The PDK used here is ASAP7 with modified .lib files: the timing, capacitance and power values were changed, while the .lef, .gds and wire RC files are unchanged. All results below are for the modified .lib, and differ from what the original PDK gives.

## src/rtl/arbitro_rr_destino_if.sv

```systemverilog
// Bundle between the arbiter, the input FIFO bank and the output FIFO bank.
// slave: arbiter side. master: FIFO-bank side, which drives status and head words.
interface arbitro_rr_destino_if #(
  parameter int unsigned FIFO_WORD_SIZE = 10
);
  logic                      empty_p0, empty_p1, empty_p2, empty_p3;
  logic [FIFO_WORD_SIZE-1:0] data_in_0, data_in_1, data_in_2, data_in_3;
  logic                      almostfull_p0, almostfull_p1, almostfull_p2, almostfull_p3;
  logic                      pop_p0, pop_p1, pop_p2, pop_p3;
  logic                      push_p0, push_p1, push_p2, push_p3;
  logic [FIFO_WORD_SIZE-1:0] data_out_0, data_out_1, data_out_2, data_out_3;

  modport slave (
    input  empty_p0, empty_p1, empty_p2, empty_p3,
    input  data_in_0, data_in_1, data_in_2, data_in_3,
    input  almostfull_p0, almostfull_p1, almostfull_p2, almostfull_p3,
    output pop_p0, pop_p1, pop_p2, pop_p3,
    output push_p0, push_p1, push_p2, push_p3,
    output data_out_0, data_out_1, data_out_2, data_out_3
  );

  modport master (
    output empty_p0, empty_p1, empty_p2, empty_p3,
    output data_in_0, data_in_1, data_in_2, data_in_3,
    output almostfull_p0, almostfull_p1, almostfull_p2, almostfull_p3,
    input  pop_p0, pop_p1, pop_p2, pop_p3,
    input  push_p0, push_p1, push_p2, push_p3,
    input  data_out_0, data_out_1, data_out_2, data_out_3
  );
endinterface

```

## src/rtl/arbitro_rr_destino.sv

```systemverilog
// Round-robin arbiter/router: four input FIFOs -> four output FIFOs over one
// shared crossbar path. The two MSBs of each word select the output FIFO.
// Inputs whose destination is almost full are skipped.
// Optional macro ARB_STATS_EN: per-output saturating 8-bit push counters on
// pkt_count; without it pkt_count is tied to zero.
module arbitro_rr_destino #(
  parameter int unsigned FIFO_WORD_SIZE = 10
) (
  input  logic                   clk,
  input  logic                   reset_L,
  arbitro_rr_destino_if.slave    bus,
  output logic [1:0]             estado,
  output logic [31:0]            pkt_count
);

  localparam int unsigned W = FIFO_WORD_SIZE;

  typedef enum logic [1:0] {
    IDLE   = 2'b00,
    ACTIVE = 2'b01,
    STALL  = 2'b10
  } estado_t;

  estado_t        state_q, state_d;
  logic [1:0]     ptr_q, ptr_d;
  logic [3:0]     push_q, push_d;
  logic [W-1:0]   dout_q [4];
  logic [W-1:0]   dout_d [4];

  logic [3:0]     empty, afull, elig;
  logic [W-1:0]   din  [4];
  logic [1:0]     dest [4];
  logic           found;
  logic [1:0]     g;

  // Gather per-port inputs and work out which inputs may be served
  always_comb begin
    empty = {bus.empty_p3, bus.empty_p2, bus.empty_p1, bus.empty_p0};
    afull = {bus.almostfull_p3, bus.almostfull_p2, bus.almostfull_p1, bus.almostfull_p0};
    din[0] = bus.data_in_0;
    din[1] = bus.data_in_1;
    din[2] = bus.data_in_2;
    din[3] = bus.data_in_3;
    for (int unsigned i = 0; i < 4; i++) begin
      dest[i] = din[i][W-1:W-2];
      elig[i] = !empty[i] && !afull[dest[i]];
    end
  end

  // Round-robin search starting at ptr; first eligible input wins
  always_comb begin
    logic [1:0] idx;
    found = 1'b0;
    g     = '0;
    idx   = '0;
    for (int unsigned k = 0; k < 4; k++) begin
      idx = ptr_q + 2'(k);
      if (!found && elig[idx]) begin
        found = 1'b1;
        g     = idx;
      end
    end
  end

  // Datapath next state: route the granted word, advance the pointer past it
  always_comb begin
    ptr_d  = ptr_q;
    push_d = '0;
    for (int unsigned d = 0; d < 4; d++) dout_d[d] = dout_q[d];
    if (found) begin
      push_d[dest[g]] = 1'b1;
      dout_d[dest[g]] = din[g];
      ptr_d           = g + 2'd1;
    end
  end

  // Datapath registers; reset also discards a grant present in the reset cycle
  always_ff @(posedge clk) begin
    if (!reset_L) begin
      ptr_q  <= '0;
      push_q <= '0;
      for (int unsigned d = 0; d < 4; d++) dout_q[d] <= '0;
    end else begin
      ptr_q  <= ptr_d;
      push_q <= push_d;
      for (int unsigned d = 0; d < 4; d++) dout_q[d] <= dout_d[d];
    end
  end

  // FSM state register
  always_ff @(posedge clk) begin
    if (!reset_L) state_q <= IDLE;
    else          state_q <= state_d;
  end

  // FSM next state: classify the current cycle
  always_comb begin
    state_d = IDLE;
    if (found)        state_d = ACTIVE;
    else if (~&empty) state_d = STALL;
  end

  // Outputs: combinational pops, registered pushes/data, registered state
  always_comb begin
    logic [3:0] pop;
    pop = (found && reset_L) ? (4'b0001 << g) : '0;
    bus.pop_p0     = pop[0];
    bus.pop_p1     = pop[1];
    bus.pop_p2     = pop[2];
    bus.pop_p3     = pop[3];
    bus.push_p0    = push_q[0];
    bus.push_p1    = push_q[1];
    bus.push_p2    = push_q[2];
    bus.push_p3    = push_q[3];
    bus.data_out_0 = dout_q[0];
    bus.data_out_1 = dout_q[1];
    bus.data_out_2 = dout_q[2];
    bus.data_out_3 = dout_q[3];
    estado         = state_q;
  end

`ifdef ARB_STATS_EN
  logic [7:0] cnt_q [4];
  logic [7:0] cnt_d [4];

  // Counters follow push_d so they step on the same edge the push registers
  always_comb begin
    for (int unsigned d = 0; d < 4; d++) begin
      cnt_d[d] = cnt_q[d];
      if (push_d[d] && cnt_q[d] != 8'hFF) cnt_d[d] = cnt_q[d] + 8'd1;
    end
  end

  // Counter registers
  always_ff @(posedge clk) begin
    if (!reset_L) for (int unsigned d = 0; d < 4; d++) cnt_q[d] <= '0;
    else          for (int unsigned d = 0; d < 4; d++) cnt_q[d] <= cnt_d[d];
  end

  assign pkt_count = {cnt_q[3], cnt_q[2], cnt_q[1], cnt_q[0]};
`else
  assign pkt_count = '0;
`endif

endmodule
```

## src/flat_wrapper.sv

```systemverilog
// flat-port wrapper written by rule: the top's interface ports become plain ports
module arbitro_rr_destino_flat 
#(
  parameter int unsigned FIFO_WORD_SIZE = 10
)
  (clk, reset_L, estado, pkt_count, bus_empty_p0, bus_empty_p1, bus_empty_p2, bus_empty_p3, bus_data_in_0, bus_data_in_1, bus_data_in_2, bus_data_in_3, bus_almostfull_p0, bus_almostfull_p1, bus_almostfull_p2, bus_almostfull_p3, bus_pop_p0, bus_pop_p1, bus_pop_p2, bus_pop_p3, bus_push_p0, bus_push_p1, bus_push_p2, bus_push_p3, bus_data_out_0, bus_data_out_1, bus_data_out_2, bus_data_out_3);
  arbitro_rr_destino_if #(.FIFO_WORD_SIZE(FIFO_WORD_SIZE)) bus_i ();
  input  logic clk;
  input  logic reset_L;
  output logic [1:0] estado;
  output logic [31:0] pkt_count;
  input wire logic [$bits(bus_i.empty_p0)-1:0] bus_empty_p0;
  input wire logic [$bits(bus_i.empty_p1)-1:0] bus_empty_p1;
  input wire logic [$bits(bus_i.empty_p2)-1:0] bus_empty_p2;
  input wire logic [$bits(bus_i.empty_p3)-1:0] bus_empty_p3;
  input wire logic [$bits(bus_i.data_in_0)-1:0] bus_data_in_0;
  input wire logic [$bits(bus_i.data_in_1)-1:0] bus_data_in_1;
  input wire logic [$bits(bus_i.data_in_2)-1:0] bus_data_in_2;
  input wire logic [$bits(bus_i.data_in_3)-1:0] bus_data_in_3;
  input wire logic [$bits(bus_i.almostfull_p0)-1:0] bus_almostfull_p0;
  input wire logic [$bits(bus_i.almostfull_p1)-1:0] bus_almostfull_p1;
  input wire logic [$bits(bus_i.almostfull_p2)-1:0] bus_almostfull_p2;
  input wire logic [$bits(bus_i.almostfull_p3)-1:0] bus_almostfull_p3;
  output wire logic [$bits(bus_i.pop_p0)-1:0] bus_pop_p0;
  output wire logic [$bits(bus_i.pop_p1)-1:0] bus_pop_p1;
  output wire logic [$bits(bus_i.pop_p2)-1:0] bus_pop_p2;
  output wire logic [$bits(bus_i.pop_p3)-1:0] bus_pop_p3;
  output wire logic [$bits(bus_i.push_p0)-1:0] bus_push_p0;
  output wire logic [$bits(bus_i.push_p1)-1:0] bus_push_p1;
  output wire logic [$bits(bus_i.push_p2)-1:0] bus_push_p2;
  output wire logic [$bits(bus_i.push_p3)-1:0] bus_push_p3;
  output wire logic [$bits(bus_i.data_out_0)-1:0] bus_data_out_0;
  output wire logic [$bits(bus_i.data_out_1)-1:0] bus_data_out_1;
  output wire logic [$bits(bus_i.data_out_2)-1:0] bus_data_out_2;
  output wire logic [$bits(bus_i.data_out_3)-1:0] bus_data_out_3;
  assign bus_i.empty_p0 = bus_empty_p0;
  assign bus_i.empty_p1 = bus_empty_p1;
  assign bus_i.empty_p2 = bus_empty_p2;
  assign bus_i.empty_p3 = bus_empty_p3;
  assign bus_i.data_in_0 = bus_data_in_0;
  assign bus_i.data_in_1 = bus_data_in_1;
  assign bus_i.data_in_2 = bus_data_in_2;
  assign bus_i.data_in_3 = bus_data_in_3;
  assign bus_i.almostfull_p0 = bus_almostfull_p0;
  assign bus_i.almostfull_p1 = bus_almostfull_p1;
  assign bus_i.almostfull_p2 = bus_almostfull_p2;
  assign bus_i.almostfull_p3 = bus_almostfull_p3;
  assign bus_pop_p0 = bus_i.pop_p0;
  assign bus_pop_p1 = bus_i.pop_p1;
  assign bus_pop_p2 = bus_i.pop_p2;
  assign bus_pop_p3 = bus_i.pop_p3;
  assign bus_push_p0 = bus_i.push_p0;
  assign bus_push_p1 = bus_i.push_p1;
  assign bus_push_p2 = bus_i.push_p2;
  assign bus_push_p3 = bus_i.push_p3;
  assign bus_data_out_0 = bus_i.data_out_0;
  assign bus_data_out_1 = bus_i.data_out_1;
  assign bus_data_out_2 = bus_i.data_out_2;
  assign bus_data_out_3 = bus_i.data_out_3;
  arbitro_rr_destino #(.FIFO_WORD_SIZE(FIFO_WORD_SIZE)) u_core (.clk(clk), .reset_L(reset_L), .bus(bus_i), .estado(estado), .pkt_count(pkt_count));
endmodule
```

## config.mk

```make
export PLATFORM = asap7
export DESIGN_NAME = arbitro_rr_destino_flat
export DESIGN_NICKNAME = d
export VERILOG_FILES = /design/src/rtl/arbitro_rr_destino_if.sv /design/src/rtl/arbitro_rr_destino.sv /design/src/flat_wrapper.sv
export SDC_FILE = /design/constraint.sdc
export NUM_CORES = 1
export LEC_CHECK = 0
export ABC_AREA = 1
export BUFFER_PORTS_ARGS = -buffer_cell BUFx2_ASAP7_75t_R
export CORE_MARGIN = 1
export CORE_UTILIZATION = 46
export CORNER = WC
export DETAILED_ROUTE_END_ITERATION = 8
export GPL_TIMING_DRIVEN = 0
export MAX_ROUTING_LAYER = M5
export PLACE_DENSITY = 0.73
export SYNTH_ARGS = -nofsm -noshare
export SYNTH_HDL_FRONTEND = slang
export SYNTH_SLANG_ARGS = --single-unit
export WC_NLDM_LIB_FILES = /design/modified/asap7sc7p5t_AO_RVT_SS_nldm_211120.lib /design/modified/asap7sc7p5t_INVBUF_RVT_SS_nldm_220122.lib /design/modified/asap7sc7p5t_OA_RVT_SS_nldm_211120.lib /design/modified/asap7sc7p5t_SIMPLE_RVT_SS_nldm_211120.lib /design/modified/asap7sc7p5t_SEQ_RVT_SS_nldm_220123.lib
```

## constraint.sdc

```tcl
# times in ps, capacitances in fF
create_clock -name clk -period 749 [get_ports clk]
set_input_delay 37.45 -clock clk [delete_from_list [all_inputs] [get_ports clk]]
set_output_delay 37.45 -clock clk [all_outputs]
set_load 2 [all_outputs]
```

## asap7_excerpts/config.mk

```make
# Some lines of asap7/config.mk
# The design's config.mk overrides what is set with ?=.
export DONT_USE_CELLS          = *x1p*_ASAP7* *xp*_ASAP7*
export DONT_USE_CELLS          += SDF* ICG*
export MIN_ROUTING_LAYER       ?= M2
export MIN_CLK_ROUTING_LAYER   ?= M4
export MAX_ROUTING_LAYER       ?= M7
```

## asap7_excerpts/tech.lef

```lef
# Some lines of asap7/lef/asap7_tech_1x_201209.lef
LAYER M2
  TYPE ROUTING ;
  DIRECTION HORIZONTAL ;
  WIDTH 0.018 ;
  PITCH 0.045 0.036 ;
END M2
LAYER M3
  TYPE ROUTING ;
  DIRECTION VERTICAL ;
  PITCH 0.036 ;
  WIDTH 0.018 ;
END M3
LAYER M4
  TYPE ROUTING ;
  DIRECTION HORIZONTAL ;
  PITCH 0.048 ;
  WIDTH 0.024 ;
END M4
LAYER M5
  TYPE ROUTING ;
  DIRECTION VERTICAL ;
  PITCH 0.048 ;
  WIDTH 0.024 ;
END M5
LAYER M6
  TYPE ROUTING ;
  DIRECTION HORIZONTAL ;
  PITCH 0.064 ;
  WIDTH 0.032 ;
END M6
LAYER M7
  TYPE ROUTING ;
  DIRECTION VERTICAL ;
  PITCH 0.064 ;
  WIDTH 0.032 ;
  TYPE ROUTING ;
  DIRECTION VERTICAL ;
END M7
# Some lines of asap7/lef/asap7sc7p5t_28_R_1x_220121a.lef
SITE asap7sc7p5t
  CLASS CORE ;
  SIZE 0.054 BY 0.270 ;
END asap7sc7p5t
```

## asap7_excerpts/setRC.tcl

```tcl
# Some lines of asap7/setRC.tcl
# Resistance in kohm and capacitance in fF, per um of wire. Final timing uses extracted values instead.
set_layer_rc -layer M2 -resistance 4.62311E-02 -capacitance 1.84542E-01
set_layer_rc -layer M3 -resistance 3.63251E-02 -capacitance 1.53955E-01
set_layer_rc -layer M4 -resistance 2.03083E-02 -capacitance 1.89434E-01
set_layer_rc -layer M5 -resistance 1.93005E-02 -capacitance 1.71593E-01
set_layer_rc -layer M6 -resistance 1.18619E-02 -capacitance 1.76146E-01
set_layer_rc -layer M7 -resistance 1.25311E-02 -capacitance 1.47030E-01
set_wire_rc -signal -resistance 3.23151E-02 -capacitance 1.73323E-01
set_wire_rc -clock -resistance 5.13971E-02 -capacitance 1.44549E-01
```

## asap7_excerpts/modified/cells.lib

```liberty
/* Modified .lib (not the original ASAP7 values) */
/* An excerpt, not the whole library; the values are the modified ones that the flow read. Cells:
   for some kinds of gate, the type with the most total area after synthesis of the first run. Some
   cells of the worst setup path after synthesis of the first run are included. Some of that path's
   arcs have their delay table, with only the index points near the path's slews and loads. Of an
   arc's conditions, only those that set its delay on the path are kept. Further tables are
   examples, with their first few index points only. Units and nominal conditions, the same in each
   file, are given once. Other cells, attributes and tables are omitted. */
/* /design/modified/asap7sc7p5t_AO_RVT_SS_nldm_211120.lib (modified) */
library (asap7sc7p5t_AO_RVT_SS_nldm_211120) {
  delay_model : table_lookup;
  capacitive_load_unit (1,ff);
  leakage_power_unit : "1pW";
  time_unit : "1ps";
  voltage_unit : "1V";
  nom_voltage : 0.63;
  lu_table_template (delay_template_7x7_x1) {
    variable_1 : input_net_transition;
    variable_2 : total_output_net_capacitance;
  }
  cell (AOI21x1_ASAP7_75t_R) {
    area : 0.11664;
    leakage_power () {
      value : 3744.15;
    }
    pin (Y) {
      direction : output;
      function : "(!A1 * !B) + (!A2 * !B)";
      timing () {
        related_pin : "A1";
        timing_sense : negative_unate;
        timing_type : combinational;
        cell_rise (delay_template_7x7_x1) {
          index_1 ("5, 10");
          index_2 ("0.36, 0.72");
          values ( \
            "17.4645, 21.0289", \
            "19.1884, 22.7788" \
          );
        }
      }
    }
    pin (A1) {
      direction : input;
      capacitance : 1.07063;
      rise_capacitance : 1.06164;
      fall_capacitance : 1.07063;
    }
    pin (A2) {
      direction : input;
      capacitance : 0.920766;
      rise_capacitance : 0.920766;
      fall_capacitance : 0.918427;
    }
    pin (B) {
      direction : input;
      capacitance : 1.109;
      rise_capacitance : 1.109;
      fall_capacitance : 1.10681;
    }
  }
}
/* /design/modified/asap7sc7p5t_INVBUF_RVT_SS_nldm_220122.lib (modified) */
library (asap7sc7p5t_INVBUF_RVT_SS_nldm_211120) {
  lu_table_template (delay_template_7x7_x1) {
    variable_1 : input_net_transition;
    variable_2 : total_output_net_capacitance;
  }
  cell (BUFx2_ASAP7_75t_R) {
    area : 0.0729;
    leakage_power () {
      value : 3394.62;
    }
    pin (Y) {
      direction : output;
      function : "A";
    }
    pin (A) {
      direction : input;
      capacitance : 0.37481;
      rise_capacitance : 0.37481;
      fall_capacitance : 0.374718;
    }
  }
  cell (BUFx6f_ASAP7_75t_R) {
    area : 0.1458;
    pin (Y) {
      direction : output;
      function : "A";
      timing () {
        related_pin : "A";
        timing_sense : positive_unate;
        timing_type : combinational;
        cell_fall (delay_template_7x7_x1) {
          index_1 ("10, 20, 40, 80, 160");
          index_2 ("2.88, 5.76, 11.52");
          values ( \
            "29.8836, 33.7989, 40.3876", \
            "33.9937, 37.9871, 44.649", \
            "42.1128, 46.1335, 52.7604", \
            "54.0684, 58.3915, 65.4138", \
            "69.84, 74.6164, 82.1268" \
          );
        }
      }
    }
    pin (A) {
      direction : input;
      capacitance : 0.828238;
      rise_capacitance : 0.828238;
      fall_capacitance : 0.827335;
    }
  }
  cell (INVx1_ASAP7_75t_R) {
    area : 0.04374;
    leakage_power () {
      value : 1032.45;
    }
    pin (Y) {
      direction : output;
      function : "!A";
      timing () {
        related_pin : "A";
        timing_sense : negative_unate;
        timing_type : combinational;
        cell_rise (delay_template_7x7_x1) {
          index_1 ("40, 80");
          index_2 ("0.72, 1.44, 2.88");
          values ( \
            "20.1677, 26.8262, 36.9058", \
            "26.7299, 36.0015, 49.924" \
          );
        }
      }
    }
    pin (A) {
      direction : input;
      capacitance : 0.538252;
      rise_capacitance : 0.538252;
      fall_capacitance : 0.537644;
    }
  }
}
/* /design/modified/asap7sc7p5t_OA_RVT_SS_nldm_211120.lib (modified) */
library (asap7sc7p5t_OA_RVT_SS_nldm_211120) {
  lu_table_template (delay_template_7x7_x1) {
    variable_1 : input_net_transition;
    variable_2 : total_output_net_capacitance;
  }
  power_lut_template (power_template_7x7_x1) {
    variable_1 : input_transition_time;
    variable_2 : total_output_net_capacitance;
  }
  cell (OAI21x1_ASAP7_75t_R) {
    area : 0.11664;
    leakage_power () {
      value : 3742.05;
    }
    pin (Y) {
      direction : output;
      function : "(!A1 * !A2) + (!B)";
      timing () {
        related_pin : "A1";
        timing_sense : negative_unate;
        timing_type : combinational;
        cell_rise (delay_template_7x7_x1) {
          index_1 ("10, 20");
          index_2 ("0.72, 1.44, 2.88");
          values ( \
            "22.9668, 29.4359, 42.3281", \
            "27.1723, 33.6576, 46.5735" \
          );
        }
      }
      internal_power () {
        related_pin : "B";
        when : "(!A1 * A2)";
        rise_power (power_template_7x7_x1) {
          index_1 ("5, 10, 20");
          index_2 ("0.72, 1.44, 2.88");
          values ( \
            "0.314979, 0.31892, 0.322378", \
            "0.30938, 0.313313, 0.318888", \
            "0.30183, 0.307127, 0.310843" \
          );
        }
      }
    }
    pin (A1) {
      direction : input;
      capacitance : 0.832874;
      rise_capacitance : 0.832874;
      fall_capacitance : 0.824969;
    }
    pin (A2) {
      direction : input;
      capacitance : 0.708237;
      rise_capacitance : 0.708237;
      fall_capacitance : 0.706724;
    }
    pin (B) {
      direction : input;
      capacitance : 0.945724;
      rise_capacitance : 0.944978;
      fall_capacitance : 0.945724;
    }
  }
}
/* /design/modified/asap7sc7p5t_SIMPLE_RVT_SS_nldm_211120.lib (modified) */
library (asap7sc7p5t_SIMPLE_RVT_SS_nldm_211120) {
  lu_table_template (delay_template_7x7_x1) {
    variable_1 : input_net_transition;
    variable_2 : total_output_net_capacitance;
  }
  power_lut_template (power_template_7x7_x1) {
    variable_1 : input_transition_time;
    variable_2 : total_output_net_capacitance;
  }
  cell (AND2x2_ASAP7_75t_R) {
    area : 0.08748;
    leakage_power () {
      value : 2936;
    }
    pin (Y) {
      direction : output;
      function : "(A * B)";
    }
    pin (A) {
      direction : input;
      capacitance : 0.451971;
      rise_capacitance : 0.451971;
      fall_capacitance : 0.441526;
    }
    pin (B) {
      direction : input;
      capacitance : 0.495292;
      rise_capacitance : 0.494787;
      fall_capacitance : 0.495292;
    }
  }
  cell (AND3x1_ASAP7_75t_R) {
    area : 0.08748;
    pin (Y) {
      direction : output;
      function : "(A * B * C)";
      timing () {
        related_pin : "C";
        timing_sense : positive_unate;
        timing_type : combinational;
        cell_rise (delay_template_7x7_x1) {
          index_1 ("40, 80, 160");
          index_2 ("0.72, 1.44, 2.88");
          values ( \
            "37.9351, 43.3566, 52.7603", \
            "43.5539, 49.1273, 58.7831", \
            "52.1356, 57.9698, 67.8131" \
          );
        }
      }
    }
    pin (A) {
      direction : input;
      capacitance : 0.554155;
      rise_capacitance : 0.552516;
      fall_capacitance : 0.554155;
    }
    pin (B) {
      direction : input;
      capacitance : 0.516244;
      rise_capacitance : 0.516244;
      fall_capacitance : 0.507004;
    }
    pin (C) {
      direction : input;
      capacitance : 0.515446;
      rise_capacitance : 0.515446;
      fall_capacitance : 0.50442;
    }
  }
  cell (NAND2x1_ASAP7_75t_R) {
    area : 0.08748;
    leakage_power () {
      value : 1427.86;
    }
    pin (Y) {
      direction : output;
      function : "(!A) + (!B)";
      timing () {
        related_pin : "B";
        timing_sense : negative_unate;
        timing_type : combinational;
        cell_fall (delay_template_7x7_x1) {
          index_1 ("40, 80, 160");
          index_2 ("1.44, 2.88");
          values ( \
            "35.3502, 47.7232", \
            "45.9715, 63.0806", \
            "59.3296, 82.827" \
          );
        }
      }
    }
    pin (A) {
      direction : input;
      capacitance : 0.804662;
      rise_capacitance : 0.804662;
      fall_capacitance : 0.776405;
    }
    pin (B) {
      direction : input;
      capacitance : 0.804266;
      rise_capacitance : 0.804186;
      fall_capacitance : 0.804266;
    }
  }
  cell (NOR2x1_ASAP7_75t_R) {
    area : 0.08748;
    leakage_power () {
      value : 2096.42;
    }
    pin (Y) {
      direction : output;
      function : "(!A * !B)";
      timing () {
        related_pin : "B";
        timing_sense : negative_unate;
        timing_type : combinational;
        cell_rise (delay_template_7x7_x1) {
          index_1 ("20, 40, 80");
          index_2 ("0.72, 1.44");
          values ( \
            "17.5046, 22.5219", \
            "21.7228, 28.4736", \
            "26.9413, 35.8202" \
          );
        }
      }
      internal_power () {
        related_pin : "B";
        rise_power (power_template_7x7_x1) {
          index_1 ("5, 10, 20");
          index_2 ("0.72, 1.44");
          values ( \
            "0.309779, 0.314287", \
            "0.301473, 0.306881", \
            "0.294773, 0.299172" \
          );
        }
      }
    }
    pin (A) {
      direction : input;
      capacitance : 0.846185;
      rise_capacitance : 0.821783;
      fall_capacitance : 0.846185;
    }
    pin (B) {
      direction : input;
      capacitance : 0.860089;
      rise_capacitance : 0.860089;
      fall_capacitance : 0.858538;
    }
  }
  cell (OR4x1_ASAP7_75t_R) {
    area : 0.10206;
    leakage_power () {
      value : 1187.89;
    }
    pin (Y) {
      direction : output;
      function : "(A) + (B) + (C) + (D)";
      timing () {
        related_pin : "A";
        timing_sense : positive_unate;
        timing_type : combinational;
        cell_rise (delay_template_7x7_x1) {
          index_1 ("5, 10");
          index_2 ("0.72, 1.44, 2.88");
          values ( \
            "28.8065, 36.0985, 50.0685", \
            "31.6068, 38.9002, 52.9463" \
          );
        }
      }
    }
    pin (A) {
      direction : input;
      capacitance : 0.432111;
      rise_capacitance : 0.432111;
      fall_capacitance : 0.429913;
    }
    pin (B) {
      direction : input;
      capacitance : 0.397706;
      rise_capacitance : 0.392715;
      fall_capacitance : 0.397706;
    }
    pin (C) {
      direction : input;
      capacitance : 0.394565;
      rise_capacitance : 0.388399;
      fall_capacitance : 0.394565;
    }
    pin (D) {
      direction : input;
      capacitance : 0.409458;
      rise_capacitance : 0.401927;
      fall_capacitance : 0.409458;
    }
  }
  cell (TIELOx1_ASAP7_75t_R) {
    area : 0.04374;
    leakage_power () {
      value : 3.77177;
    }
    pin (L) {
      direction : output;
      function : "0";
    }
  }
  cell (XOR2x1_ASAP7_75t_R) {
    area : 0.17496;
    leakage_power () {
      value : 5411.07;
    }
    pin (Y) {
      direction : output;
      function : "(A * !B) + (!A * B)";
      timing () {
        related_pin : "B";
        timing_sense : positive_unate;
        timing_type : combinational;
        when : "!A";
        cell_fall (delay_template_7x7_x1) {
          index_1 ("40, 80, 160, 320");
          index_2 ("1.44, 2.88");
          values ( \
            "64.5382, 71.3247", \
            "78.7131, 85.8101", \
            "98.4966, 106.01", \
            "124.151, 132.379" \
          );
        }
      }
    }
    pin (A) {
      direction : input;
      capacitance : 1.3935;
      rise_capacitance : 1.3935;
      fall_capacitance : 1.37736;
    }
    pin (B) {
      direction : input;
      capacitance : 1.40112;
      rise_capacitance : 1.40112;
      fall_capacitance : 1.35518;
    }
  }
}
/* /design/modified/asap7sc7p5t_SEQ_RVT_SS_nldm_220123.lib (modified) */
library (asap7sc7p5t_SEQ_RVT_SS_nldm_220123) {
  lu_table_template (delay_template_7x7) {
    variable_1 : input_net_transition;
    variable_2 : total_output_net_capacitance;
  }
  power_lut_template (passive_power_template_7x1) {
    variable_1 : input_transition_time;
  }
  cell (DFFHQNx1_ASAP7_75t_R) {
    area : 0.2916;
    leakage_power () {
      value : 4816.81;
    }
    pin (QN) {
      direction : output;
      function : "IQN";
      timing () {
        related_pin : "CLK";
        timing_sense : non_unate;
        timing_type : rising_edge;
        cell_fall (delay_template_7x7) {
          index_1 ("5, 10");
          index_2 ("2.88, 5.76");
          values ( \
            "153.56, 185.927", \
            "156.657, 189.033" \
          );
        }
      }
    }
    pin (CLK) {
      direction : input;
      capacitance : 0.326046;
      rise_capacitance : 0.325994;
      fall_capacitance : 0.326046;
      internal_power () {
        when : "(!D * !QN)";
        fall_power (passive_power_template_7x1) {
          index_1 ("5, 10, 20");
          values ( \
            "0.469354, 0.467167, 0.462906" \
          );
        }
      }
    }
    pin (D) {
      direction : input;
      capacitance : 0.38305;
      rise_capacitance : 0.38305;
      fall_capacitance : 0.37862;
    }
    ff (IQN,IQNN) {
      clocked_on : "CLK";
      next_state : "!D";
    }
  }
}
```

(results with the modified .lib)
* After elaboration in Yosys (flattened, before gate mapping)
Memory sizes are Yosys's and may differ from the RTL's. Index checks and enable logic that the tools add are counted.
Operators by class: add/sub/neg operators 4, order comparisons 13, shift-type cells 1, muxes and demuxes 45, bitwise operators 7, reduce and logical (&&, ||, !) cells 24
Operator list (count):
- 2-to-1 mux 10 bit | 7
- bitwise mux 40 bit | 1
- 2-to-1 mux 40 bit | 1
- less-than comparator 2 x 3 -> 1 bit (second input constant) | 9
- binary-select mux 10 bit (select 2 bit) | 1
- demux 10 bit (select 2 bit) | 1
- binary-select mux 1 bit (select 2 bit) | 8
- 2-to-1 mux 1 bit | 16
- 2-to-1 mux 2 bit | 7
- zero test 1 bit | 11
- logical AND 1 bit | 10
- >= comparator 3 bit (second input constant) | 2
- NOT 2 -> 3 bit | 2
- adder 2 x 1 -> 2 bit (second input constant) | 2
- adder 2 bit (second input constant) | 2
- binary-select mux 2 bit (select 2 bit) | 1
- 2-to-1 mux 4 bit | 1
- OR 1 bit | 4
- AND reduction 4 bit | 1
- << shifter 1 x 2 -> 4 bit (first input constant) | 1
- less-than comparator 3 x 1 -> 1 bit (second input constant) | 1
- demux 1 bit (select 2 bit) | 1
- >= comparator 2 x 1 -> 1 bit (second input constant) | 1
- AND reduction 2 bit | 1
- other kinds (2) | 2
Word-level totals: bits in registers 8, memory bits (writable) 40, bits of input ports 50, output and inout port bits 82, logic and storage cells 99, memories kept 1
Memory list:
- u_core.dout_q | depth 4, width 10, rd ports 4, clocked after Yosys merged registers in 0, wr ports 4, RTL line arbitro_rr_destino.sv:27 | logic [W-1:0] dout_q [4];

* Depth between registers and ports, before layout
Gate-level depths: netlist of the first run.
word-level depth 28, mapped depth 19, gate-level depth less buffers 17

* Worst setup path before layout of the first run
OpenSTA, ideal clock, no wires.
path type register to register, start point register u_core.ptr_q[1], end point memory u_core.dout_q[2][8] (netlist bit), library setup time 48.1 ps, data arrival time 749.9 ps, data required time 700.9 ps, path slack -49.0 ps, stages on the path, launching flop included 17, buffers on the path 2, period minus slack after synthesis 798.0 ps, cell sequence DFFHQNx1 > XOR2x1 > INVx1 > AND3x1 > NOR2x1 > NOR2x1 > NOR2x1 > NOR2x2 > NOR2x2 > BUFx6f > AND2x2 > OAI21x1 > NAND2x1 > BUFx6f > AND2x4 > INVx1 > AND3x4
RTL lines:
- start, declared | RTL line arbitro_rr_destino.sv:25 | logic [1:0] ptr_q, ptr_d;
- start signal, assigned | RTL line arbitro_rr_destino.sv:84 | ptr_q <= ptr_d;
- end, declared | RTL line arbitro_rr_destino.sv:27

* Use of the excerpt's cells after synthesis of the first run
Cells by type:
- DFFHQNx1 | count 48, area 13.997 µm²
- NOR2x1 | count 73, area 6.386 µm²
- OAI21x1 | count 53, area 6.182 µm²
- AND2x2 | count 60, area 5.249 µm²
- INVx1 | count 85, area 3.718 µm²
- BUFx2 | count 42, area 3.062 µm²
- AND3x1 | count 24, area 2.100 µm²
- AOI21x1 | count 8, area 0.933 µm²
- BUFx6f | count 4, area 0.583 µm²
- NAND2x1 | count 2, area 0.175 µm²
- XOR2x1 | count 1, area 0.175 µm²
- OR4x1 | count 1, area 0.102 µm²
- TIELOx1 | count 1, area 0.044 µm²
- types not in the excerpt (15) | count 66, area 10.264 µm²
- all cells | count 468, area 52.969 µm²

* Slew, load and delay along the worst setup path after synthesis of the first run
OpenSTA, ideal clock, no wires.
Start of the path: path type register to register, launch clock arrival 0.0 ps
Arcs:
- DFFHQNx1 | timing arc CLK to QN, transitions rise to fall, slew at the input 0.0 ps, fanout 4, output load 3.78 fF, cell delay 160.5 ps, arrival at the output 160.5 ps
- XOR2x1 | timing arc B to Y, transitions fall to fall, slew at the input 107.6 ps, fanout 3, output load 2.08 fF, cell delay 88.8 ps, arrival at the output 249.3 ps
- INVx1 | timing arc A to Y, transitions fall to rise, slew at the input 69.7 ps, fanout 3, output load 2.03 fF, cell delay 38.9 ps, arrival at the output 288.2 ps
- AND3x1 | timing arc C to Y, transitions rise to rise, slew at the input 47.1 ps, fanout 1, output load 0.86 fF, cell delay 40.0 ps, arrival at the output 328.2 ps
- NOR2x1 | timing arc B to Y, transitions rise to fall, slew at the input 20.7 ps, fanout 3, output load 1.97 fF, cell delay 23.5 ps, arrival at the output 351.7 ps
- NOR2x1 | timing arc B to Y, transitions fall to rise, slew at the input 31.4 ps, fanout 1, output load 0.86 fF, cell delay 21.1 ps, arrival at the output 372.8 ps
- NOR2x1 | timing arc B to Y, transitions rise to fall, slew at the input 26.5 ps, fanout 1, output load 1.73 fF, cell delay 24.3 ps, arrival at the output 397.1 ps
- NOR2x2 | timing arc B to Y, transitions fall to rise, slew at the input 39.7 ps, fanout 3, output load 3.96 fF, cell delay 32.6 ps, arrival at the output 429.7 ps
- NOR2x2 | timing arc B to Y, transitions rise to fall, slew at the input 43.2 ps, fanout 3, output load 1.86 fF, cell delay 24.3 ps, arrival at the output 454.0 ps
- BUFx6f | timing arc A to Y, transitions fall to fall, slew at the input 24.7 ps, fanout 10, output load 5.68 fF, cell delay 39.8 ps, arrival at the output 493.8 ps
- AND2x2 | timing arc B to Y, transitions fall to fall, slew at the input 20.1 ps, fanout 1, output load 0.82 fF, cell delay 29.2 ps, arrival at the output 523.0 ps
- OAI21x1 | timing arc A1 to Y, transitions fall to rise, slew at the input 11.6 ps, fanout 2, output load 1.30 fF, cell delay 28.8 ps, arrival at the output 551.8 ps
- NAND2x1 | timing arc B to Y, transitions rise to fall, slew at the input 42.3 ps, fanout 2, output load 2.46 fF, cell delay 44.9 ps, arrival at the output 596.7 ps
- BUFx6f | timing arc A to Y, transitions fall to fall, slew at the input 52.5 ps, fanout 10, output load 5.55 fF, cell delay 49.7 ps, arrival at the output 646.4 ps
- AND2x4 | timing arc A to Y, transitions fall to fall, slew at the input 21.3 ps, fanout 10, output load 15.10 fF, cell delay 47.3 ps, arrival at the output 693.7 ps
- INVx1 | timing arc A to Y, transitions fall to rise, slew at the input 40.8 ps, fanout 1, output load 0.94 fF, cell delay 22.3 ps, arrival at the output 716.0 ps
- AND3x4 | timing arc A to Y, transitions rise to rise, slew at the input 25.9 ps, fanout 1, output load 0.38 fF, cell delay 33.9 ps, arrival at the output 749.9 ps
At the end point: data arrival time 749.9 ps, data required time 700.9 ps, path slack -49.0 ps

(results with the modified .lib)
==> results.sh, run 1 <==
export IMPL_numCtsBuffers=5
export IMPL_power_density_nw_per_um2=11200
export IMPL_wl_m4_um=89
export IMPL_p_seq_share_pct=12.4
export IMPL_drv_slew=0
export IMPL_fin_ws_ps=-32.2
export IMPL_drtPass1Iterations=3
export IMPL_synth_area_leaders="DFFHQNx1 26%, NOR2x1 12%, OAI21x1 12%"
export IMPL_clock_fmax_ghz=1.28
export IMPL_place_congestion=0.561
export IMPL_relSlewSlack_pct=32.4
export IMPL_syn_to_final_growth_pct=31.2
export IMPL_pre_cts_ws_ps=-95.0
export IMPL_clock_latency_ps=94
export IMPL_ant_nets=0
export IMPL_rows=39
export IMPL_m2_length_um=442
export IMPL_violations="negative setup slack"
export IMPL_hp_start="reset_L"
export IMPL_dpl_hpwl_um=888
export IMPL_hold_viol_final=0
export IMPL_nets=676
export IMPL_p_clk_share_pct=6.5
export IMPL_synth_warnings=1
export IMPL_drc=0
export IMPL_routed_wl_um=1110
export IMPL_startpoint_type="register"
export IMPL_clock_sinks=48
export IMPL_synth_cell_area_sq_um=53.0
export IMPL_worstPathRequired_ps=809
export IMPL_grt_pass1_vias=3914
export IMPL_fp_dieH_um=12.7
export IMPL_synth_seq_area_share_pct=26.4
export IMPL_avgViaCountPerCell=5.54
export IMPL_port_buffers=98
export IMPL_hp_class="in2reg"
export IMPL_p_comb_share_pct=81.2
export IMPL_cts_tree="built"
export IMPL_boundaryPins=132
export IMPL_path_max_fanout=9
export IMPL_die_area_sq_um=162
export IMPL_post_synth_num_cell_types=28
export IMPL_p_leak_nw=1510
export IMPL_postSynthCellCount=468
export IMPL_diodes=0
export IMPL_switchingPower_uw=262
export IMPL_switching_share_pct=33.6
export IMPL_whs_endpoint="u_core.dout_q[3][9]$_SDFFE_PN0P_"
export IMPL_route_m3_wl_um=536
export IMPL_fin_skew_ps=6.07
export IMPL_grt_pass1_wl_um=1780
export IMPL_power_uw=779
export IMPL_fin_setup_tns_ps=-948
export IMPL_path_clk_slew_ps=43
export IMPL_rsz0062_at_grt="true"
export IMPL_grt_total_usage_pct=11.0
export IMPL_wire_per_inst_um=1.58
export IMPL_cts_buffer_depth=2
export IMPL_reg2reg_slack_ps=-32
export IMPL_finish_utilization_pct=61.7
export IMPL_yosys_area_top_type_share_pct=26.4
export IMPL_fin_crit_sh_pct=104
export IMPL_die_x_um=12.7
export IMPL_worstMarginPinSlew_ps=216
export IMPL_via_count=3902
export IMPL_min_period_ps=781
export IMPL_arrival_ps=841
export IMPL_maxCapViolations=0
export IMPL_synth_top_area_cell="DFFHQNx1"
export IMPL_hold_path_depth=3
export IMPL_rr_endpoint="u_core.dout_q[2][0]$_SDFFE_PN0P_"
export IMPL_synthesis_area_per_instance_sq_um=0.113
export IMPL_cp_end_kind="register"
export IMPL_core_area_sq_um=113
export IMPL_ir_drop_mv=5.48
export IMPL_synth_ff_latch_count=48
export IMPL_r2r_cells=17
export IMPL_gr_total_overflow=0
export IMPL_clockRootBuffer="BUFx4"
export IMPL_detail_route_iter0_violations=43
export IMPL_grt_max_degree=15
export IMPL_r2r_start="u_core.ptr_q[0]$_SDFFE_PN0P_"
export IMPL_p_int_uw=516
export IMPL_crit_start="u_core.ptr_q[0]$_SDFFE_PN0P_"
export IMPL_start_util_pct=47.0
export IMPL_htree_levels=2
export IMPL_drive_above_1_share_pct=47.0
export IMPL_path_class="reg2reg"
export IMPL_setup_violations=42
export IMPL_outcome="finished with violations"
==> flip-flops by register name (all words and copies together) (netlist names) <==
| register | count |
|---|---|
| u_core.estado | 2 |
| u_core.dout_q | 40 |
| u_core.ptr_q | 2 |
| u_core.push_q | 4 |
==> routing by layer <==
metal	vias up	global-route usage [%]	share of wire, %
M5	0	2.42	3.6
M4	65	2.42	8.0
M6	0	-	0
M3	227	17.2	48
M7	-	-	0
M2	1952	19.0	40
M1	1658	-	-
==> repair_timing <==
item	CTS	global route
hold buffers	1	1
hold endpoints to repair	4	2
cloned	5	2
setup buffers	14	1
gates resized for setup	26	12
endpoints found under the setup margin	49	48
pin swaps	12	7
==> Yosys cell counts <==
| library cell | instances |
|---|---|
| INVx1 | 85 |
| NOR2x1 | 73 |
| AND2x2 | 60 |
| OAI21x1 | 53 |
| DFFHQNx1 | 48 |
| BUFx2 | 42 |
| AND3x1 | 24 |
| NOR3x1 | 18 |
| NOR2x2 | 16 |
| NOR3x2 | 9 |
| AOI21x1 | 8 |
| INVx2 | 6 |
| BUFx3 | 5 |
| BUFx6f | 4 |
| AND2x4 | 2 |
| NAND2x1 | 2 |
| OA21x2 | 2 |
| AND3x4 | 1 |
| AND4x1 | 1 |
| AND4x2 | 1 |
| AO32x1 | 1 |
| BUFx12f | 1 |
| BUFx5 | 1 |
| INVx3 | 1 |
| OA22x2 | 1 |
| OR4x1 | 1 |
| TIELOx1 | 1 |
| XOR2x1 | 1 |
==> cell families (layout without fill, tap and decap cells) <==
group,after synthesis,count (layout),share of synthesized area (%)
AND/OR/NAND/NOR,208,210,42.6
buffers and inverters,145,270,16.2
AO/OA/AOI/OAI,65,65,14.3
flip-flops,48,48,26.4
other,1,32,0.0826
XOR/XNOR,1,1,0.330
==> layout make-up <==
| type | count | area, sq um |
|---|---|---|
| flip-flops and latches | 48 | 14.0 |
| clock inverters | 1 | 0.0583 |
| well taps | 78 | 2.27 |
| plain buffers | 51 | 4.91 |
| fillers | 620 | 43.1 |
| repair buffers | 120 | 10.3 |
| clock buffers | 6 | 0.948 |
| inverters | 92 | 4.23 |
| tie cells | 32 | 1.40 |
| multi-input cells | 276 | 31.4 |
==> worst max-delay path, cell delays in order, from the launching register on <==
cell      delay, ps
DFFHQNx1        145
BUFx6f           51
XOR2x1           63
BUFx6f           47
NOR3x1           22
NOR2x1           30
NOR2x2           26
NOR2x2           20
NOR2x2           26
NOR2x2           25
BUFx6f           42
AND2x4           27
OAI21x1          40
NAND2x2          46
BUFx6f           50
BUFx12f          34
AND3x2           30
NOR3x2           20
==> worst max-delay path by stage <==
| stage | slack (ps) | to | cells after the start |
|---|---|---|---|
| floorplan | -36 | u_core.dout_q[3][7]$_SDFFE_PN0P_ | 17 |
| global placement | -91 | u_core.dout_q[3][7]$_SDFFE_PN0P_ | 17 |
| detailed placement | -95 | u_core.dout_q[3][7]$_SDFFE_PN0P_ | 17 |
| CTS | -33 | u_core.dout_q[3][9]$_SDFFE_PN0P_ | 19 |
| global route | -62 | u_core.dout_q[1][9]$_SDFFE_PN0P_ | 18 |
| finish | -32 | u_core.dout_q[2][0]$_SDFFE_PN0P_ | 17 |
==> stage by stage <==
stage | hold WS [ps] | cells | instance area, sq um
final | 2.88 | 704 | 69.5
after floorplan | 77.8 | 499 | 54.8
after global placement | 89.7 | 675 | 64.2
after detailed placement | 90.6 | 675 | 64.2
after global routing | 0.289 | 704 | 69.5
after CTS | 3.17 | 702 | 68.7
==> power by group through the flow <==
| stage | Clock [mW] | Sequential [mW] | Combinational [mW] |
|---|---|---|---|
| 6_report | 0.0506 | 0.0963 | 0.632 |
| 5_1_grt | 0.0528 | 0.0969 | 0.656 |
| 4_1_cts | 0.0508 | 0.0964 | 0.611 |
| 3_5_place_dp | 0 | 0.0996 | 0.500 |
| 3_3_place_gp | 0 | 0.0994 | 0.497 |
| 2_1_floorplan | 0 | 0.0990 | 0.436 |
==> placed cells by master, fill, tap and decap left out, types with 2 or more instances in the layout <==
cell type and n:
BUFx6f 22, INVx3 4, AND2x4 9, AND3x1 16, AND2x2 53, INVx1 82
AOI21x1 8, BUFx12f 5, BUFx2 136, INVx2 7, NOR3x1 18, BUFx3 6
NOR3x2 9, NOR2x1 70, DFFHQNx1 48, AND3x2 8, OAI21x1 53, NOR2x2 20
TIELOx1 32, BUFx4 6, OA21x2 2
Note: power is estimated with default switching activity, not from simulation.
==> run 2: changes to the inputs <==
--- a/config.mk
+++ b/config.mk
@@ -8,12 +8,12 @@
 export ABC_AREA = 1
 export BUFFER_PORTS_ARGS = -buffer_cell BUFx2_ASAP7_75t_R
 export CORE_MARGIN = 1
-export CORE_UTILIZATION = 46
+export CORE_UTILIZATION = 45
 export CORNER = WC
 export DETAILED_ROUTE_END_ITERATION = 8
 export GPL_TIMING_DRIVEN = 0
 export MAX_ROUTING_LAYER = M5
-export PLACE_DENSITY = 0.73
+export PLACE_DENSITY = 0.72
 export SYNTH_ARGS = -nofsm -noshare
 export SYNTH_HDL_FRONTEND = slang
 export SYNTH_SLANG_ARGS = --single-unit
(results with the modified .lib)
==> run 2 against run 1 <==
The flow still finishes with violations (negative setup slack). Sequential cell count stayed put. Routed wire length is 0.90% higher. Non-clock buffer count is 1 higher. Global-route usage is 0.10 points lower. Register-to-register slack worse by 9 ps. Maximum frequency is 1.1% lower. Critical endpoint is now u_core.dout_q[0][3]$_SDFFE_PN0P_.
==> results.sh, run 2 (synthesis gave the netlist of run 1 again) <==
export IMPL_boundaryPins=132
export IMPL_final_cell_count_no_fill=705
export IMPL_grt_max_degree=15
export IMPL_final_common_cell="BUFx2"
export IMPL_drc=0
export IMPL_drv_slew=0
export IMPL_dpl_cell_count=675
export IMPL_reg2reg_slack_ps=-41
export IMPL_wire_per_inst_um=1.59
export IMPL_path_max_fanout=8
export IMPL_cts_buffer_depth=2
export IMPL_finish_utilization_pct=61.9
export IMPL_fin_setup_tns_ps=-1204
export IMPL_m2_length_um=442
export IMPL_core_area_sq_um=114
export IMPL_numCtsBuffers=5
export IMPL_via_count=3965
export IMPL_hold_viol_final=0
export IMPL_dpl_hpwl_um=890
export IMPL_maxCapViolations=0
export IMPL_ant_nets=0
export IMPL_fin_ws_ps=-41.0
export IMPL_port_buffers=98
export IMPL_avgViaCountPerCell=5.62
export IMPL_fin_crit_sh_pct=105
export IMPL_routed_wl_um=1120
export IMPL_largest_reg_flops=40
export IMPL_final_area_sq_um=70.3
export IMPL_grt_pass1_vias=3958
export IMPL_path_clk_slew_ps=39
export IMPL_wl_m4_um=95
export IMPL_clockRootBuffer="BUFx4"
export IMPL_htree_levels=2
export IMPL_pre_cts_ws_ps=-100
export IMPL_min_period_ps=790
export IMPL_grt_pass1_wl_um=1810
export IMPL_power_uw=792
export IMPL_violations="negative setup slack"
export IMPL_rows=39
export IMPL_relSlewSlack_pct=37.2
export IMPL_syn_to_final_growth_pct=32.8
export IMPL_worstMarginPinSlew_ps=201
export IMPL_hold_path_depth=4
export IMPL_clock_fmax_ghz=1.27
export IMPL_diodes=0
export IMPL_rr_endpoint="u_core.dout_q[0][3]$_SDFFE_PN0P_"
export IMPL_gr_total_overflow=0
export IMPL_r2r_cells=18
export IMPL_startpoint_type="register"
export IMPL_arrival_ps=852
export IMPL_nets=677
export IMPL_timing_hold_ws_ps=4.20
export IMPL_place_area_sq_um=64.2
export IMPL_r2r_start="u_core.ptr_q[1]$_SDFFE_PN0P_"
export IMPL_drtPass1Iterations=3
export IMPL_final_cell_mix="133 x BUFx2, 82 x INVx1, 71 x NOR2x1"
export IMPL_p_leak_nw=1560
export IMPL_hp_class="in2reg"
export IMPL_drive_above_1_share_pct=47.4
export IMPL_top_regs="u_core.dout_q x40, u_core.push_q x4"
export IMPL_route_m3_wl_um=530
export IMPL_worstPathRequired_ps=811
export IMPL_setup_violations=43
export IMPL_power_density_nw_per_um2=11300
export IMPL_cts_tree="built"
export IMPL_place_congestion=0.596
export IMPL_fin_skew_ps=4.37
export IMPL_whs_endpoint="u_core.dout_q[3][2]$_SDFFE_PN0P_"
export IMPL_start_util_pct=46.6
export IMPL_clock_sinks=48
export IMPL_top_register="u_core.dout_q"
export IMPL_outcome="finished with violations"
export IMPL_fp_dieH_um=12.8
export IMPL_clock_latency_ps=94
export IMPL_cp_end_kind="register"
export IMPL_detail_route_iter0_violations=60
export IMPL_ir_drop_mv=5.01
export IMPL_hp_start="reset_L"
export IMPL_die_area_sq_um=165
export IMPL_grt_total_usage_pct=10.9
export IMPL_path_class="reg2reg"
export IMPL_die_x_um=12.8
export IMPL_rsz0062_at_grt="true"
==> run 2: cell count changes in the layout (fill, tap and decap cells not counted), sizes merged <==
cell,change
BUF,+1
==> run 2: worst max-delay path by stage <==
stage                                       end  slack (ps)                         start  cells after the start
2_1_floorplan  u_core.dout_q[3][7]$_SDFFE_PN0P_         -36  u_core.ptr_q[1]$_SDFFE_PN0P_                     17
3_3_place_gp   u_core.dout_q[3][7]$_SDFFE_PN0P_         -91  u_core.ptr_q[1]$_SDFFE_PN0P_                     17
3_5_place_dp   u_core.dout_q[3][7]$_SDFFE_PN0P_        -100  u_core.ptr_q[1]$_SDFFE_PN0P_                     17
4_1_cts        u_core.dout_q[0][6]$_SDFFE_PN0P_         -52  u_core.ptr_q[1]$_SDFFE_PN0P_                     18
5_1_grt        u_core.dout_q[3][6]$_SDFFE_PN0P_         -76  u_core.ptr_q[1]$_SDFFE_PN0P_                     17
6_report       u_core.dout_q[0][3]$_SDFFE_PN0P_         -41  u_core.ptr_q[1]$_SDFFE_PN0P_                     18
==> run 2: routing by layer <==
layer,global-route usage (%),share of wire [%],vias to the layer above
M7,-,0,-
M6,-,0,0
M5,2.62,4.5,0
M4,2.54,8.5,67
M3,16.6,47,226
M2,18.9,39,2014
M1,-,-,1658
==> run 2: worst max-delay path: stages (launching register included) <==
cell and delay [ps]:
DFFHQNx1 170, XOR2x1 83, INVx2 30, AND3x1 39, NOR2x1 26, NOR2x1 23
NOR2x1 25, NOR2x2 28, NOR2x2 25, BUFx6f 41, NOR2x2 15, OAI21x1 25
BUFx6f 39, AND3x1 23, BUFx6f 38, BUFx4f 45, AOI21x1 31, NOR2x1 32
NOR2x1 17
==> run 2: layout make-up <==
cell class / count / area (sq um)
plain buffers: 51 / 5.09
clock buffers: 6 / 0.627
clock inverters: 1 / 0.0875
fillers: 615 / 43.4
inverters: 92 / 4.23
multi-input cells: 276 / 32.1
flip-flops and latches: 48 / 14.0
well taps: 78 / 2.27
tie cells: 32 / 1.40
repair buffers: 121 / 10.6
==> run 2: repair_timing <==
action | 4_1_cts | 5_1_grt
resized for setup | 28 | 28
pin swaps | 11 | 10
endpoints found under the hold margin | 6 | 0
gates cloned | 4 | 3
endpoints found under the setup margin | 49 | 48
hold buffers | 1 | 0
setup buffers | 12 | 6
==> run 2: where the power goes <==
group	internal [mW]	switching, mW	total, mW
logic	0.410	0.249	0.660
clock network	0.0204	0.0151	0.0356
registers	0.0918	0.00446	0.0965
total	0.522	0.269	0.792
